--- config.mk ---
export PLATFORM = asap7
export DESIGN_NAME = uart_rx_fifo
export DESIGN_NICKNAME = d
export VERILOG_FILES = /design/src/rtl/uart_rx_fifo_pkg.sv /design/src/rtl/sync_fifo_fwft.sv /design/src/rtl/uart_rx_fifo.sv
export SDC_FILE = /design/constraint.sdc
export NUM_CORES = 1
export LEC_CHECK = 0
export ABC_CLOCK_PERIOD_IN_PS = 380
export BUFFER_PORTS_ARGS = -buffer_cell BUFx4_ASAP7_75t_R
export CORE_MARGIN = 1
export CORE_UTILIZATION = 40
export CORNER = TC
export DETAILED_ROUTE_END_ITERATION = 8
export GPL_TIMING_DRIVEN = 0
export PLACE_DENSITY = 0.64
export SLEW_MARGIN = 20
export SYNTH_ARGS = -nofsm -noshare
export SYNTH_HDL_FRONTEND = slang
export SYNTH_HIERARCHICAL = 1
export SYNTH_MINIMUM_KEEP_SIZE = 0
export SYNTH_SLANG_ARGS = --single-unit
--- constraint.sdc ---
# times in ps, capacitances in fF
create_clock -name clk -period 380 [get_ports clk]
set_input_delay 76 -clock clk [delete_from_list [all_inputs] [get_ports clk]]
set_output_delay 76 -clock clk [all_outputs]
set_load 5 [all_outputs]
--- src/rtl/uart_rx_fifo_pkg.sv ---
// Shared UART definitions: MMIO map seen by the control unit and the receive buffer depth.
// No logic; constants only.
package uart_rx_fifo_pkg;

  localparam logic [31:0] UART_STATUS_ADDR  = 32'hFFFF_0000;
  localparam logic [31:0] UART_RX_DATA_ADDR = 32'hFFFF_0004;
  localparam logic [31:0] UART_TX_DATA_ADDR = 32'hFFFF_0008;

  localparam int UART_RX_DEPTH = 8;

endpackage

--- src/rtl/sync_fifo_fwft.sv ---
// Generic first-word-fall-through FIFO; head visible one cycle after write, zero-bubble streaming.
// Push while full is refused unless a pop frees the slot in the same cycle; pop while empty is ignored.
module sync_fifo_fwft #(
  parameter int WIDTH = 8,
  parameter int DEPTH = 8
) (
  input  logic                     clk,
  input  logic                     rst,
  input  logic                     push,
  input  logic [WIDTH-1:0]         wr_dat,
  input  logic                     pop,
  input  logic                     flush,
  output logic [WIDTH-1:0]         rd_dat,
  output logic [$clog2(DEPTH):0]   count,
  output logic                     full,
  output logic                     empty
);

  localparam int AW = $clog2(DEPTH);
  localparam logic [AW:0] FULL_CNT = (AW+1)'(DEPTH);

  logic [WIDTH-1:0] mem [DEPTH];
  logic [AW-1:0]    rd_ptr;
  logic [AW-1:0]    wr_ptr;
  logic [AW:0]      cnt;
  logic             pop_ok;
  logic             push_ok;

  assign full    = (cnt == FULL_CNT);
  assign empty   = (cnt == '0);
  assign pop_ok  = pop & ~empty;
  assign push_ok = push & (~full | pop_ok);

  assign rd_dat = mem[rd_ptr];
  assign count  = cnt;

  always_ff @(posedge clk) begin
    if (rst || flush) begin
      rd_ptr <= '0;
      wr_ptr <= '0;
      cnt    <= '0;
    end else begin
      if (push_ok) wr_ptr <= wr_ptr + AW'(1);
      if (pop_ok)  rd_ptr <= rd_ptr + AW'(1);
      case ({push_ok, pop_ok})
        2'b10:   cnt <= cnt + (AW+1)'(1);
        2'b01:   cnt <= cnt - (AW+1)'(1);
        default: cnt <= cnt;
      endcase
    end
  end

  // Storage is deliberately not reset; only the pointers define validity.
  always_ff @(posedge clk) begin
    if (!rst && !flush && push_ok) mem[wr_ptr] <= wr_dat;
  end

endmodule

--- src/rtl/uart_rx_fifo.sv ---
// UART receive buffer: FWFT byte FIFO, head valid one cycle after capture, zero bubbles under continuous pop.
// The receiver cannot be stalled, so bytes arriving while full are dropped, counted and flagged.
module uart_rx_fifo
  import uart_rx_fifo_pkg::*;
#(
  parameter int DEPTH = UART_RX_DEPTH
) (
  input  logic                   clk,
  input  logic                   rst,
  input  logic [7:0]             rx_data,
  input  logic                   rx_valid,
  input  logic                   flush,
  input  logic                   DataOutReady,
  output logic [7:0]             UARTDataOut,
  output logic                   DataOutValid,
  output logic [$clog2(DEPTH):0] count,
  output logic                   full,
  output logic                   overflow,
  output logic [7:0]             drop_count,
  input  logic                   clear_ovf
);

  logic empty;
  logic pop;
  logic drop;

  sync_fifo_fwft #(
    .WIDTH (8),
    .DEPTH (DEPTH)
  ) u_fifo (
    .clk    (clk),
    .rst    (rst),
    .push   (rx_valid),
    .wr_dat (rx_data),
    .pop    (DataOutReady),
    .flush  (flush),
    .rd_dat (UARTDataOut),
    .count  (count),
    .full   (full),
    .empty  (empty)
  );

  assign DataOutValid = ~empty;
  assign pop          = DataOutReady & DataOutValid;
  // A byte discarded by flush is intentional, not an overrun.
  assign drop         = rx_valid & full & ~pop & ~flush;

  always_ff @(posedge clk) begin
    if (rst) begin
      overflow   <= 1'b0;
      drop_count <= 8'd0;
    end else if (clear_ovf) begin
      overflow   <= drop;
      drop_count <= {7'd0, drop};
    end else if (drop) begin
      overflow <= 1'b1;
      if (drop_count != 8'hFF) drop_count <= drop_count + 8'd1;
    end
  end

endmodule

--- asap7_excerpts/config.mk ---
# Some lines of asap7/config.mk
# The design's config.mk overrides what is set with ?=.
export DONT_USE_CELLS          = *x1p*_ASAP7* *xp*_ASAP7*
export DONT_USE_CELLS          += SDF* ICG*
export IO_PLACER_H             ?= M4
export IO_PLACER_V             ?= M5
export MIN_ROUTING_LAYER       ?= M2
export MIN_CLK_ROUTING_LAYER   ?= M4
export MAX_ROUTING_LAYER       ?= M7
--- asap7_excerpts/tech.lef ---
# Some lines of asap7/lef/asap7_tech_1x_201209.lef
LAYER M2
  TYPE ROUTING ;
  DIRECTION HORIZONTAL ;
  WIDTH 0.018 ;
  PITCH 0.045 0.036 ;
END M2
LAYER M3
  TYPE ROUTING ;
  DIRECTION VERTICAL ;
  PITCH 0.036 ;
  WIDTH 0.018 ;
END M3
LAYER M4
  TYPE ROUTING ;
  DIRECTION HORIZONTAL ;
  PITCH 0.048 ;
  WIDTH 0.024 ;
END M4
LAYER M5
  TYPE ROUTING ;
  DIRECTION VERTICAL ;
  PITCH 0.048 ;
  WIDTH 0.024 ;
END M5
LAYER M6
  TYPE ROUTING ;
  DIRECTION HORIZONTAL ;
  PITCH 0.064 ;
  WIDTH 0.032 ;
END M6
LAYER M7
  TYPE ROUTING ;
  DIRECTION VERTICAL ;
  PITCH 0.064 ;
  WIDTH 0.032 ;
  TYPE ROUTING ;
  DIRECTION VERTICAL ;
END M7
# Some lines of asap7/lef/asap7sc7p5t_28_R_1x_220121a.lef
SITE asap7sc7p5t
  CLASS CORE ;
  SIZE 0.054 BY 0.270 ;
END asap7sc7p5t
--- asap7_excerpts/setRC.tcl ---
# Some lines of asap7/setRC.tcl
# Resistance in kohm and capacitance in fF, per um of wire. Final timing uses extracted values instead.
set_layer_rc -layer M2 -resistance 4.62311E-02 -capacitance 1.84542E-01
set_layer_rc -layer M3 -resistance 3.63251E-02 -capacitance 1.53955E-01
set_layer_rc -layer M4 -resistance 2.03083E-02 -capacitance 1.89434E-01
set_layer_rc -layer M5 -resistance 1.93005E-02 -capacitance 1.71593E-01
set_layer_rc -layer M6 -resistance 1.18619E-02 -capacitance 1.76146E-01
set_layer_rc -layer M7 -resistance 1.25311E-02 -capacitance 1.47030E-01
set_wire_rc -signal -resistance 3.23151E-02 -capacitance 1.73323E-01
set_wire_rc -clock -resistance 5.13971E-02 -capacitance 1.44549E-01
--- asap7_excerpts/cells.lib ---
/* Excerpt of the cell library that the flow read, with its values unchanged. Cells: for some kinds
   of gate, the type with the most total area after synthesis of run 1. Some cells of the worst
   setup path after layout of run 1 are included. Some of that path's arcs have their delay table,
   in full. Further tables are examples, with their first few index points only. All files have the
   units and conditions of the first. Other cells, attributes and tables are omitted. */
/* asap7/lib/NLDM/asap7sc7p5t_AO_RVT_TT_nldm_211120.lib.gz */
library (asap7sc7p5t_AO_RVT_TT_nldm_211120) {
  delay_model : table_lookup;
  capacitive_load_unit (1,ff);
  leakage_power_unit : "1pW";
  time_unit : "1ps";
  voltage_unit : "1V";
  input_threshold_pct_fall : 50;
  input_threshold_pct_rise : 50;
  nom_temperature : 25;
  nom_voltage : 0.7;
  output_threshold_pct_fall : 50;
  output_threshold_pct_rise : 50;
  slew_lower_threshold_pct_fall : 10;
  slew_lower_threshold_pct_rise : 10;
  slew_upper_threshold_pct_fall : 90;
  slew_upper_threshold_pct_rise : 90;
  operating_conditions (PVT_0P7V_25C) {
    process : 1;
    temperature : 25;
    voltage : 0.7;
  }
  cell (AO21x1_ASAP7_75t_R) {
    area : 0.08748;
    leakage_power () {
      value : 121.333;
    }
    pin (Y) {
      direction : output;
      function : "(A1 * A2) + (B)";
    }
    pin (A1) {
      direction : input;
      capacitance : 0.556025;
    }
    pin (A2) {
      direction : input;
      capacitance : 0.57002;
    }
    pin (B) {
      direction : input;
      capacitance : 0.570737;
    }
  }
}
/* asap7/lib/NLDM/asap7sc7p5t_INVBUF_RVT_TT_nldm_220122.lib.gz */
library (asap7sc7p5t_INVBUF_RVT_TT_nldm_211120) {
  cell (INVx1_ASAP7_75t_R) {
    area : 0.04374;
    leakage_power () {
      value : 51.1588;
    }
    pin (Y) {
      direction : output;
      function : "!A";
    }
    pin (A) {
      direction : input;
      capacitance : 0.619928;
    }
  }
}
/* asap7/lib/NLDM/asap7sc7p5t_SEQ_RVT_TT_nldm_220123.lib */
library (asap7sc7p5t_SEQ_RVT_TT_nldm_220123) {
  lu_table_template (delay_template_7x7) {
    variable_1 : input_net_transition;
    variable_2 : total_output_net_capacitance;
  }
  power_lut_template (passive_power_template_7x1) {
    variable_1 : input_transition_time;
  }
  cell (DFFHQNx1_ASAP7_75t_R) {
    area : 0.2916;
    leakage_power () {
      value : 229.737;
    }
    pin (QN) {
      direction : output;
      function : "IQN";
    }
    pin (CLK) {
      direction : input;
      capacitance : 0.474736;
      internal_power () {
        when : "(!D * !QN)";
        fall_power (passive_power_template_7x1) {
          index_1 ("5, 10, 20");
          values ( \
            "0.573837, 0.570405, 0.564506" \
          );
        }
      }
    }
    pin (D) {
      direction : input;
      capacitance : 0.558822;
    }
    ff (IQN,IQNN) {
      clocked_on : "CLK";
      next_state : "!D";
    }
  }
  cell (DFFHQNx2_ASAP7_75t_R) {
    area : 0.30618;
    pin (QN) {
      direction : output;
      function : "IQN";
      timing () {
        related_pin : "CLK";
        timing_sense : non_unate;
        timing_type : rising_edge;
        cell_rise (delay_template_7x7) {
          index_1 ("5, 10, 20, 40, 80, 160, 320");
          index_2 ("1.44, 2.88, 5.76, 11.52, 23.04, 46.08, 92.16");
          values ( \
            "54.122, 59.7977, 68.7304, 83.0843, 107.644, 153.85, 244.986", \
            "55.8866, 61.5686, 70.4949, 84.8516, 109.411, 155.613, 246.751", \
            "59.1158, 64.8046, 73.7333, 88.09, 112.649, 158.848, 249.989", \
            "64.5483, 70.2242, 79.159, 93.5136, 118.073, 164.279, 255.417", \
            "72.0655, 77.7574, 86.6916, 101.045, 125.598, 171.812, 262.94", \
            "82.2183, 87.9174, 96.8576, 111.216, 135.762, 181.984, 273.118", \
            "95.6034, 101.281, 110.219, 124.579, 149.152, 195.349, 286.593" \
          );
        }
      }
    }
    pin (CLK) {
      direction : input;
      capacitance : 0.474859;
    }
    pin (D) {
      direction : input;
      capacitance : 0.559029;
    }
    ff (IQN,IQNN) {
      clocked_on : "CLK";
      next_state : "!D";
    }
  }
}
/* asap7/lib/NLDM/asap7sc7p5t_SIMPLE_RVT_TT_nldm_211120.lib.gz */
library (asap7sc7p5t_SIMPLE_RVT_TT_nldm_211120) {
  lu_table_template (delay_template_7x7_x1) {
    variable_1 : input_net_transition;
    variable_2 : total_output_net_capacitance;
  }
  cell (AND3x1_ASAP7_75t_R) {
    area : 0.08748;
    leakage_power () {
      value : 100.76;
    }
    pin (Y) {
      direction : output;
      function : "(A * B * C)";
    }
    pin (A) {
      direction : input;
      capacitance : 0.589755;
    }
    pin (B) {
      direction : input;
      capacitance : 0.553015;
    }
    pin (C) {
      direction : input;
      capacitance : 0.55229;
    }
  }
  cell (OR3x1_ASAP7_75t_R) {
    area : 0.08748;
    pin (Y) {
      direction : output;
      function : "(A) + (B) + (C)";
      timing () {
        related_pin : "B";
        timing_sense : positive_unate;
        timing_type : combinational;
        cell_fall (delay_template_7x7_x1) {
          index_1 ("5, 10, 20, 40, 80, 160, 320");
          index_2 ("0.72, 1.44, 2.88, 5.76, 11.52, 23.04, 46.08");
          values ( \
            "27.4302, 31.0292, 36.947, 47.2419, 66.3424, 103.807, 178.462", \
            "28.5706, 32.1562, 38.094, 48.3869, 67.5059, 104.964, 179.622", \
            "30.9661, 34.5532, 40.4876, 50.7821, 69.9154, 107.366, 182.025", \
            "35.4464, 39.0772, 45.0603, 55.3883, 74.5117, 111.955, 186.613", \
            "42.1911, 46.0072, 52.2006, 62.8343, 82.1971, 119.682, 194.327", \
            "52.2049, 56.285, 62.7755, 73.5906, 93.0974, 131.046, 205.641", \
            "67.7803, 72.1708, 79.2073, 90.3937, 110.074, 147.822, 223.104" \
          );
        }
      }
    }
    pin (A) {
      direction : input;
      capacitance : 0.591509;
    }
    pin (B) {
      direction : input;
      capacitance : 0.553062;
    }
    pin (C) {
      direction : input;
      capacitance : 0.553348;
    }
  }
}
## Yosys cells after proc, flatten, opt, wreduce, memory -nomap -nowiden

Memory sizes are Yosys's and may differ from the RTL's. A register that Yosys moved wholly into a read port is not among the register bits.
Cells that the tools add are included.

- $add $sub $neg: 5
- Eq/ne operators: 4
- Mux-type cells: 10
- Bitwise operators: 10
- Reductions and logical operators: 12

Operator list:

| operator | number |
|---|---|
| 8-bit by 1-bit adder with 8-bit output, second input constant | 1 |
| 8-bit != test, second input constant | 1 |
| 4-bit one-hot mux with 2 select lines | 1 |
| 1-bit two-way mux | 7 |
| 3-bit by 1-bit adder with 3-bit output, second input constant | 2 |
| 3-bit two-way mux | 2 |
| 2-bit nonzero test | 3 |
| 1-bit bitwise AND | 5 |
| 4-bit by 1-bit adder with 4-bit output, second input constant | 1 |
| 4-bit == test, second input constant | 1 |
| 4-bit zero test | 1 |
| 1-bit inverter | 4 |
| 2-bit AND reduction | 2 |
| 4-bit by 1-bit subtractor with 4-bit output, second input constant | 1 |
| 2-bit by 1-bit == test with 1-bit output, second input constant | 1 |
| 2-bit == test, second input constant | 1 |
| 1-bit logical AND | 2 |
| 1-bit zero test | 2 |
| 2-bit OR reduction | 1 |
| 1-bit logical OR | 1 |
| 1-bit OR | 1 |

- Register bits: 19
- Bits in writable memories: 64
- Input port bits: 14
- Memories: 1

Memories:

| name | depth | bits a word | read ports | clocked after memory_dff | write ports | RTL line | source |
|---|---|---|---|---|---|---|---|
| u_fifo.mem | 8 | 8 | 1 | 1 | 1 | sync_fifo_fwft.sv:22 | `logic [WIDTH-1:0] mem [DEPTH];` |

## Longest topological paths before layout

Gate-level depths: netlist of run 1.

- Depth after elaboration: 8
- Depth in mapped cells: 9

## Hierarchy

Netlist of run 1, hierarchy kept.

Modules (own cells, without submodules):

| module | times used | cells an instance | area an instance (µm²) | seq. area each (µm²) |
|---|---|---|---|---|
| sync_fifo_fwft | 1 | 446 | 55.652 | 22.453 |
| uart_rx_fifo | 1 | 57 | 7.436 | 2.624 |

## Worst setup path after synthesis of run 1

No wires, ideal clock.

- Path type: reg-to-reg
- Start: reg u_fifo.cnt[3], in the netlist u_fifo/count[3]
- End: reg u_fifo.cnt[2], in the netlist u_fifo/count[2]
- Setup time: 19.7 ps
- Data arrival time: 271.8 ps
- Data required time: 360.3 ps
- Slack: 88.5 ps
- Stages on the path, launching flop included: 9
- Buffers on the path: 1
- Period minus slack after synthesis: 291.5 ps
- Path through: DFFHQNx1 > INVx2 > OA211x2 > BUFx6f > FAx1 > INVx1 > OR4x1 > NAND3x1 > AO21x1

- Longest elaborated chain between the ends: 7
- Elaborated cells on any way between the ends: 11
- Classes of those cells: eq/ne (3); mux (1); bitwise (5); reduce/logical (2)

RTL lines:

| what | RTL line | source |
|---|---|---|
| from (decl) | sync_fifo_fwft.sv:25 | `logic [AW:0] cnt;` |
| from (signal assigned) | sync_fifo_fwft.sv:46 | `2'b10: cnt <= cnt + (AW+1)'(1);` |
| from (signal assigned) | sync_fifo_fwft.sv:47 | `2'b01: cnt <= cnt - (AW+1)'(1);` |
| from (signal assigned) | sync_fifo_fwft.sv:48 | `default: cnt <= cnt;` |
| 4-bit zero test | sync_fifo_fwft.sv:30 | `assign empty = (cnt == '0);` |
| 1-bit inverter | sync_fifo_fwft.sv:31 | `assign pop_ok = pop & ~empty;` |
| 1-bit bitwise AND | sync_fifo_fwft.sv:31 |  |
| 1-bit OR | sync_fifo_fwft.sv:32 | `assign push_ok = push & (~full \| pop_ok);` |
| 1-bit bitwise AND | sync_fifo_fwft.sv:32 |  |
| 2-bit by 1-bit == test with 1-bit output / 2-bit == test (equally long branches) | sync_fifo_fwft.sv:45 | `case ({push_ok, pop_ok})` |
| 4-bit one-hot mux with 2 select lines / 2-bit nonzero test (equally long branches) | - |  |

Several ways; a longest one is shown, not always the timed one.
A chain may end at the register's enable or synchronous reset.

## Use of the excerpt's cells after synthesis of run 1

Instances and area:

| library cell | number | area (µm²) |
|---|---|---|
| DFFHQNx1 | 86 | 25.078 |
| AO21x1 | 79 | 6.911 |
| AND3x1 | 60 | 5.249 |
| INVx1 | 72 | 3.149 |
| OR3x1 | 12 | 1.050 |
| other types (34) | 194 | 21.651 |
| total | 503 | 63.088 |

## Slew, load and delay along the final worst setup path of run 1

With extracted wires. A load is pins plus wire; the timer also models wire resistance, so a delay can differ from the table's value at that load.

- Path type: reg-to-output
- Clock arrival at the launching flip-flop: 64.4 ps

Arc by arc:

| library cell | arc | transitions | wire delay to the input (ps) | slew at the input (ps) | load capacitance (fF) | arc delay (ps) |
|---|---|---|---|---|---|---|
| DFFHQNx2 | CLK -> QN | rise -> rise | 0.0 | 26.3 | 9.27 | 83.3 |
| BUFx6f | A -> Y | rise -> rise | 1.1 | 59.7 | 5.76 | 30.4 |
| NAND2x1 | B -> Y | rise -> fall | 0.7 | 14.6 | 0.74 | 9.1 |
| OA211x2 | C -> Y | fall -> fall | 0.1 | 11.0 | 1.18 | 38.2 |
| OR3x1 | B -> Y | fall -> fall | 0.1 | 14.4 | 0.79 | 30.0 |
| OA21x2 | B -> Y | fall -> fall | 0.1 | 13.0 | 1.27 | 19.4 |
| BUFx6f | A -> Y | fall -> fall | 0.1 | 10.8 | 5.35 | 19.6 |

- Data arrival time: 297.2 ps
- Data required time: 304.0 ps
- Slack: 6.8 ps

==> results of run 1 <==
## state kept, by name (all words and copies together) (netlist names), named ones only
register	flops
u_fifo/rd_ptr	3
drop_count	8
u_fifo/mem	64
u_fifo/wr_ptr	3
u_fifo/count	4
overflow	1
## kinds of logic after synthesis
logic type                 after synthesis
xor gates and xnor gates                 1
adders and majority gates                1
DFF                                     86
and+or+nand+nor                        162
buffers and inverters                  101
AOI/OAI and AO/OA                      152
## critical path, cell delays in order, from the launching register on
cell	delay [ps]
DFFHQNx2	83
BUFx6f	30
NAND2x1	9
OA211x2	38
OR3x1	30
OA21x2	19
BUFx6f	20
## per-layer routing
layer  part of all wire (%)  vias to the layer above  wire length, µm  GRT usage (%)
M4                      7.2                       27               95           1.80
M7                        0                        -                0              0
M6                        0                        0                0              0
M3                       48                      227              629           14.9
M5                      2.4                        0               31           2.55
M2                       43                     2418              562           18.2
M1                        -                     1826                -              -
## power by group
part           total (mW)  switching, mW  internal (mW)
sequential          0.301         0.0109          0.290
combinational       0.111         0.0520         0.0585
clock               0.190         0.0950         0.0948
## layout by cell type, fill, tap and decap left out, drive strengths merged, types with 2 or more instances in the layout
cell type	count
OA21	11
AOI211	2
OA211	27
AND3	60
NAND2	34
OR3	13
OR2	4
INV	76
AO31	2
OR5	3
AND5	7
AO21	82
NOR2	17
AOI21	19
DFFHQN	86
OR4	11
BUF	79
NAND3	3
OAI21	5
AND2	8
## path summary, 6_finish.rpt
check / start / endpoint / slack [ps]
max: flop / UARTDataOut[2] / 7
min: clear_ovf / drop_count[0] / 43
max reg2reg: u_fifo/count[2] / u_fifo/count[2] / 76
min reg2reg: drop_count[7] / drop_count[7] / 60
## final cells by class
class | instances | area share, %
Sequential cell | 86 | 34.6
Multi-Input combinational cell | 316 | 44.1
Inverter | 73 | 4.44
Tap cell | 92 | 3.69
Timing Repair Buffer | 39 | 6.06
Buffer | 28 | 4.33
Clock buffer | 12 | 2.43
Clock inverter | 3 | 0.361
## repair_timing
| action | CTS | global route |
|---|---|---|
| endpoints found under the setup margin | 8 | 8 |
| pin swaps | 0 | 9 |
| setup buffers | 0 | 0 |
| resized for setup | 13 | 29 |
| cloned | 0 | 3 |
## per-stage QoR
step	util [%]	cells	setup WS (ps)	setup TNS (ps)	power, mW
2_1_floorplan	-	503	88.5	0	0.387
3_3_place_gp	44.6	631	55.2	0	0.414
3_5_place_dp	44.6	631	52.4	0	0.415
4_1_cts	46.1	646	-1.08	-3.57	0.597
5_1_grt	46.7	649	-6.43	-35.5	0.616
6_report	46.7	649	6.85	0	0.601
==> flow_metrics.tcl, run 1 <==
set metrics [dict create \
    status "finished, final reports clean" \
    irDropWorstVdd_mv 1.88 \
    grt_pass1_vias 4164 \
    synth_top_area_share_pct 39.8 \
    via_count 4498 \
    drive_gt1_share_pct 27.1 \
    syn_area_um2 63.1 \
    dpl.hpwl_um 967 \
    synth_cell_types 39 \
    wl_per_cell_um 2.03 \
    nFillCells 778 \
    yosysMostFrequentCell "DFFHQNx1" \
    synth_comb_area_leader "compound AO/OA/AOI/OAI gates" \
    dr.pass1.iters 3 \
    grt.total_usage_pct 7.71 \
    end_kind "output port" \
    dpl-instance-area_um2 69.4 \
    cts_tree "done" \
    wl_mm 1.32 \
    portBuffers 36 \
    rr_worst_depth 8 \
    core_um2 156 \
    yosys.area.top_type "DFFHQNx1" \
    crit_type "reg -> out" \
    clk_pin_slew_worst_paths_ps 26 \
    h-tree-depth 3 \
    grt_pass1_wl_mm 2.05 \
    cts_hold_buf 0 \
    numCtsBuffers 9 \
    ys_warn_count 33 \
    arrival_ps 297 \
    seq_area_frac_synth_pct 39.8 \
    overflow 0 \
    io_pins 37 \
    synth.area.top_cells "DFFHQNx1 (40%), AO21x1 (11%), AND3x1 (8.3%)" \
    ys_top_cells_by_count "DFFHQNx1 (86), AO21x1 (79), INVx1 (72), AND3x1 (60), NAND2x1 (34)" \
    regArea_um2 25.1 \
    holdPathStages 3 \
    synthFlopType "DFFHQNx1" \
    p_leak_nw 73.8 \
    finClkSkew_ps 4.18 \
    period_needed_ps 373 \
    crit_required_ps 304 \
    postRouteAntennaNets 0 \
    cp_max_fo 7 \
    whs_ps 42.7 \
    synthSimpleGateAreaFrac_pct 25.0 \
    grt_max_degree 15 \
    start_util_pct 40.5 \
    rows 46 \
    gp_congestion 0.534 \
    clock_tree.root_cell "BUFx4" \
    relSlewSlack_pct 75.8 \
    cap_violations 0 \
    multi_input_area_um2 32.1 \
    holdCritPathClass "in -> reg" \
    final_area_um2 72.7 \
    die-width_um 14.6 \
    syn_nets 518 \
    routed_via_density 6.93 \
    drc_errors 0 \
    fmax_ghz 2.68 \
    diodes 0 \
    async_reset_ff_share_pct 0 \
    clock_latency_ps 65 \
    layout.nets 568 \
    synth_compound_area_share_pct 25.2 \
    synth_adder_area_share_pct 0.324 \
    setup_violations 0 \
    synth_cells 503 \
    synthXorXnorAreaFrac_pct 0.254 \
    ys_seq_elements 86 \
    avgSynthCellArea_um2 0.125 \
    tightestPinTransition_ps 77.6 \
    clockBufferDepth 2 \
    drv_slew 0 \
    syn_to_final_growth_pct 15.2 \
    rsz0062_at_grt "yes" \
    power.density_mw_per_mm2 8270 \
    period_share_pct 98.2 \
    finalHoldViolations 0 \
    die-height_um 14.6 \
    drt_iter0_drc 104 \
    dieArea_um2 212 \
    cts_sinks 86 \
    cp-start-kind "flop" \
]
Power figures use the tool's default switching activity.
==> inputs of run 2 (changes only) <==
--- a/config.mk
+++ b/config.mk
@@ -8,11 +8,12 @@
 export ABC_CLOCK_PERIOD_IN_PS = 380
 export BUFFER_PORTS_ARGS = -buffer_cell BUFx4_ASAP7_75t_R
 export CORE_MARGIN = 1
-export CORE_UTILIZATION = 40
+export CORE_UTILIZATION = 35
 export CORNER = TC
+export CTS_CLUSTER_SIZE = 14
 export DETAILED_ROUTE_END_ITERATION = 8
 export GPL_TIMING_DRIVEN = 0
-export PLACE_DENSITY = 0.64
+export PLACE_DENSITY = 0.58
 export SLEW_MARGIN = 20
 export SYNTH_ARGS = -nofsm -noshare
 export SYNTH_HDL_FRONTEND = slang
==> run 2 against run 1 <==
Design area rose by 0.32%; clock-buffer cell count rose by 1; clock skew fell by 0.37 ps; critical path depth did not move; critical path type unchanged; highest routed layer unchanged.
==> flow_metrics.tcl, run 2 (synthesis results as in run 1) <==
set metrics [dict create \
    status "finished, final reports clean" \
    finalHoldViolations 0 \
    arrival_ps 301 \
    final_cell_mix "DFFHQNx1 (84), AO21x1 (79), INVx1 (71)" \
    die-width_um 15.4 \
    cp_cell_sequence "BUFx6f > NAND2x1 > OA211x2 > OR3x1 > OA21x2 > BUFx6f" \
    grt_pass1_vias 4102 \
    die-height_um 15.4 \
    fmax_ghz 2.65 \
    cts_sinks 86 \
    utilization_pct 41.1 \
    fin_cells 655 \
    pwr-share-clk_pct 32.1 \
    largest_register_ffs 64 \
    gp_congestion 0.547 \
    core_um2 177 \
    rr_startpoint "u_fifo/count[2]" \
    finClkSkew_ps 3.81 \
    period_needed_ps 377 \
    h-tree-depth 3 \
    relSlewSlack_pct 75.6 \
    grt.total_usage_pct 7.03 \
    clk_pin_slew_worst_paths_ps 27 \
    comb_power_share_pct 18.4 \
    clockBufferDepth 2 \
    dpl.hpwl_um 987 \
    cap_violations 0 \
    placed_cells 637 \
    r2r_slack_ps 76 \
    internal_power_mw 0.446 \
    holdPathStages 3 \
    routed_via_density 6.87 \
    syn_to_final_growth_pct 15.5 \
    p_seq_share_pct 49.6 \
    regArea_um2 25.1 \
    max_stage_delay_ps 84 \
    layout_commonest_cell "DFFHQNx1" \
    crit_required_ps 304 \
    min_to "drop_count[0]" \
    grt_max_degree 15 \
    portBuffers 36 \
    power.density_mw_per_mm2 8320 \
    layout.nets 567 \
    nFillCells 902 \
    cp-start-kind "flop" \
    crit_path_frequent_cell "BUFx6f" \
    cts_tree "done" \
    io_pins 37 \
    irDropWorstVdd_mv 2.07 \
    rows 49 \
    wl_per_cell_um 2.09 \
    power_mw 0.607 \
    drive_gt1_share_pct 27.3 \
    via_count 4497 \
    drt_iter0_drc 67 \
    largest-register "u_fifo/mem" \
    diodes 0 \
    dieArea_um2 238 \
    clock_latency_ps 65 \
    dr.pass1.iters 4 \
    switching_share_pct 26.5 \
    hold_path_startpoint "clear_ovf" \
    end_kind "output port" \
    rr_endpoint "u_fifo/count[2]" \
    rr_worst_depth 8 \
    drv_slew 0 \
    switching_power_mw 0.161 \
    numCtsBuffers 9 \
    crit_type "reg -> out" \
    grt_pass1_wl_mm 2.13 \
    period_share_pct 99.3 \
    postRouteAntennaNets 0 \
    p_leak_nw 73.9 \
    drc_errors 0 \
    tightestPinTransition_ps 78.0 \
    start_util_pct 35.6 \
    holdCritPathClass "in -> reg" \
    slowest_stage "DFFHQNx2" \
    cp_max_fo 7 \
    clock_tree.root_cell "BUFx4" \
    wl_mm 1.37 \
    multi_input_area_um2 32.1 \
    overflow 0 \
    rsz0062_at_grt "yes" \
    cts_hold_buf 0 \
    setup_violations 0 \
]
==> run 2: worst max-delay path: cells and delay by family (launching register included) <==
family / cells / cell delay, ps
compound gates: 2 / 58
buf+inv: 2 / 52
flops: 1 / 84
simple gates: 2 / 40
==> run 2: what timing repair did <==
item / CTS / global route
endpoints found under the setup margin: 8 / 8
resized for setup: 19 / 25
setup buffers: 0 / 0
hold endpoints to repair: 0 / 0
pin swaps: 0 / 13
cloned: 1 / 1
==> run 2: worst max-delay path by stage <==
stage          slack, ps            start               to
5_1_grt               -9             flop   UARTDataOut[7]
6_report               3             flop   UARTDataOut[7]
2_1_floorplan         88  u_fifo/count[3]  u_fifo/count[2]
3_3_place_gp          53         rx_valid  u_fifo/count[2]
4_1_cts               -2             flop   UARTDataOut[1]
3_5_place_dp          53         rx_valid  u_fifo/count[2]
==> run 2: per-stage QoR <==
step           area, µm²  setup slack [ps]  hold WS [ps]  TNS [ps]
2_1_floorplan       63.1              88.5          56.2         0
3_3_place_gp        69.6              53.4          59.0         0
3_5_place_dp        69.6              53.4          59.4         0
4_1_cts             72.2             -1.83          36.7     -4.34
5_1_grt             72.9             -8.54          37.0     -46.0
6_report            72.9              2.55          40.4         0
==> run 2: layout make-up <==
class	instances	share of cell area (%)
buffer	28	4.36
clock buffer	13	2.52
inverter	73	4.42
clock inverter	3	0.340
timing repair buffer	38	5.92
multi-input combinational	316	44.1
tap	98	3.92
sequential	86	34.4
==> run 2: power by group through the flow <==
stage	Sequential [mW]	Clock, mW	Combinational [mW]
detailed placement	0.312	0	0.104
global route	0.302	0.205	0.116
floorplan	0.311	0	0.0758
finish	0.301	0.195	0.111
global placement	0.312	0	0.103
CTS	0.300	0.197	0.105
==> run 2: routing by layer <==
layer  GRT usage (%)  routed length [µm]  up-vias
M1                 -                   -     1825
M2              17.5                 635     2491
M3              13.0                 637      152
M4              1.68                  65       29
M5              2.17                  30        0
M6                 0                   0        0
M7                 0                   0        -
==> inputs of run 3 (changes only) <==
--- a/config.mk
+++ b/config.mk
@@ -5,7 +5,7 @@
 export SDC_FILE = /design/constraint.sdc
 export NUM_CORES = 1
 export LEC_CHECK = 0
-export ABC_CLOCK_PERIOD_IN_PS = 380
+export ABC_CLOCK_PERIOD_IN_PS = 330
 export BUFFER_PORTS_ARGS = -buffer_cell BUFx4_ASAP7_75t_R
 export CORE_MARGIN = 1
 export CORE_UTILIZATION = 35
@@ -13,7 +13,7 @@
 export CTS_CLUSTER_SIZE = 14
 export DETAILED_ROUTE_END_ITERATION = 8
 export GPL_TIMING_DRIVEN = 0
-export PLACE_DENSITY = 0.58
+export PLACE_DENSITY = 0.6
 export SLEW_MARGIN = 20
 export SYNTH_ARGS = -nofsm -noshare
 export SYNTH_HDL_FRONTEND = slang
==> constraint.sdc (replaced) <==
# times in ps, capacitances in fF
create_clock -name clk -period 330 [get_ports clk]
set_input_delay 66 -clock clk [delete_from_list [all_inputs] [get_ports clk]]
set_output_delay 66 -clock clk [all_outputs]
set_load 5 [all_outputs]
==> run 3 against run 2 <==
The run now ends with setup timing unresolved; sequential cell count is the same; die area is the same; clock power grew 14%; utilization grew 0.28 points; non-clock buffer count grew 3; hold slack lost 11 ps; clock-buffer cell count shrank 1; register-to-register slack lost 55 ps.
==> flow_metrics.tcl, run 3 (synthesis results as in run 1) <==
set metrics [dict create \
    status "complete, but fails checks" \
    violations "setup timing" \
    max_stage_delay_ps 84 \
    drc_errors 0 \
    grt_pass1_wl_mm 2.12 \
    fin_cells 658 \
    p_leak_nw 75.3 \
    cp_top_family "flip-flops" \
    rsz0062_at_grt "yes" \
    period_share_pct 112 \
    layout_commonest_cell "DFFHQNx1" \
    dpl.hpwl_um 986 \
    tns_ps -294 \
    syn_to_final_growth_pct 16.3 \
    dieArea_um2 238 \
    period_needed_ps 369 \
    dr.pass1.iters 3 \
    finalHoldViolations 0 \
    die-height_um 15.4 \
    grt.total_usage_pct 7.02 \
    fmax_ghz 2.71 \
    wl_per_cell_um 2.08 \
    relSlewSlack_pct 76.4 \
    clk_pin_slew_worst_paths_ps 28 \
    drive_gt1_share_pct 28.0 \
    via_count 4535 \
    clock_latency_ps 67 \
    rows 49 \
    irDropWorstVdd_mv 2.48 \
    crit_type "reg -> out" \
    cap_violations 0 \
    end_kind "output port" \
    portBuffers 36 \
    power.density_mw_per_mm2 9510 \
    largest_register_ffs 64 \
    crit_path_frequent_cell "BUFx6f" \
    wl_m4_um 89 \
    grt_pass1_vias 4154 \
    wl_m3_um 636 \
    crit_required_ps 264 \
    layout.nets 570 \
    path_buf_inv 2 \
    arrival_ps 303 \
    slowest_stage "DFFHQNx2" \
    cp-start-kind "flop" \
    clockBufferDepth 2 \
    h-tree-depth 3 \
    drv_slew 0 \
    cts_sinks 86 \
    routed_via_density 6.89 \
    io_pins 37 \
    drt_iter0_drc 100 \
    cp_cell_sequence "BUFx6f > NAND2x2 > OA211x2 > OR3x1 > OA21x2 > BUFx6f" \
    largest-register "u_fifo/mem" \
    whs_ps 29.6 \
    final_cell_mix "DFFHQNx1 (83), AO21x1 (79), INVx1 (70)" \
    cts_tree "done" \
    holdCritPathClass "in -> reg" \
    gp_congestion 0.581 \
    worst_slack_ps -39.4 \
    placed_cells 637 \
    wl_mm 1.37 \
    power_mw 0.698 \
    nFillCells 882 \
    core_um2 177 \
    finClkSkew_ps 4.72 \
    wl_m2_um 614 \
    die-width_um 15.4 \
    clock_tree.root_cell "BUFx4" \
    grt_max_degree 16 \
    tightestPinTransition_ps 75.4 \
    diodes 0 \
    cp_max_fo 7 \
    postRouteAntennaNets 0 \
    overflow 0 \
    numCtsBuffers 9 \
    start_util_pct 35.6 \
    setup_violations 8 \
    utilization_pct 41.4 \
]
## run 3: layer usage
| layer | GRT usage [%] | part of all wire [%] |
|---|---|---|
| M3 | 13.4 | 46 |
| M7 | 0 | 0 |
| M6 | 0 | 0 |
| M4 | 1.79 | 6.5 |
| M5 | 2.00 | 2.1 |
| M2 | 17.0 | 45 |
## run 3: final cells by class
cell class | count | area [µm²] | share of cell area (%)
plain buffers | 28 | 3.30 | 4.49
clock buffers | 12 | 1.68 | 2.28
clock inverters | 4 | 0.408 | 0.556
inverters | 73 | 3.24 | 4.41
multi-input cells | 316 | 32.1 | 43.8
flip-flops and latches | 86 | 25.1 | 34.2
well taps | 98 | 2.86 | 3.89
repair buffers | 41 | 4.67 | 6.36
## run 3: worst min-delay path: stages
cell and delay (ps):
BUFx4 23, OAI21x1 9, AND3x1 15
## run 3: where the power goes
group	internal, mW	switching, mW	leakage (nW)
logic	0.0677	0.0609	53.4
registers	0.334	0.0125	19.1
clock network	0.105	0.118	2.75
total	0.506	0.191	75.3
## run 3: path summary, 6_finish.rpt
check                                     start         endpoint  slack [ps]  cells past startpoint
worst max-delay path                       flop   UARTDataOut[0]         -39                      6
worst min-delay path                  clear_ovf    drop_count[0]          30                      3
worst max register to register  u_fifo/count[1]  u_fifo/count[2]          21                      8
worst min register to register    drop_count[7]    drop_count[7]          60                      1
## run 3: per-stage QoR
step,cell area (µm²),worst slack (ps)
2_1_floorplan,63.1,38.5
3_3_place_gp,69.6,14.5
3_5_place_dp,69.6,12.1
4_1_cts,73.4,-39.4
5_1_grt,73.4,-47.2
6_report,73.4,-39.4
## run 3: timing repair
action,in CTS,in global routing
resized for setup,50,1
pin swaps,16,4
setup endpoints to repair,8,9
gates cloned,4,0
setup buffers,1,0
hold buffers,0,0
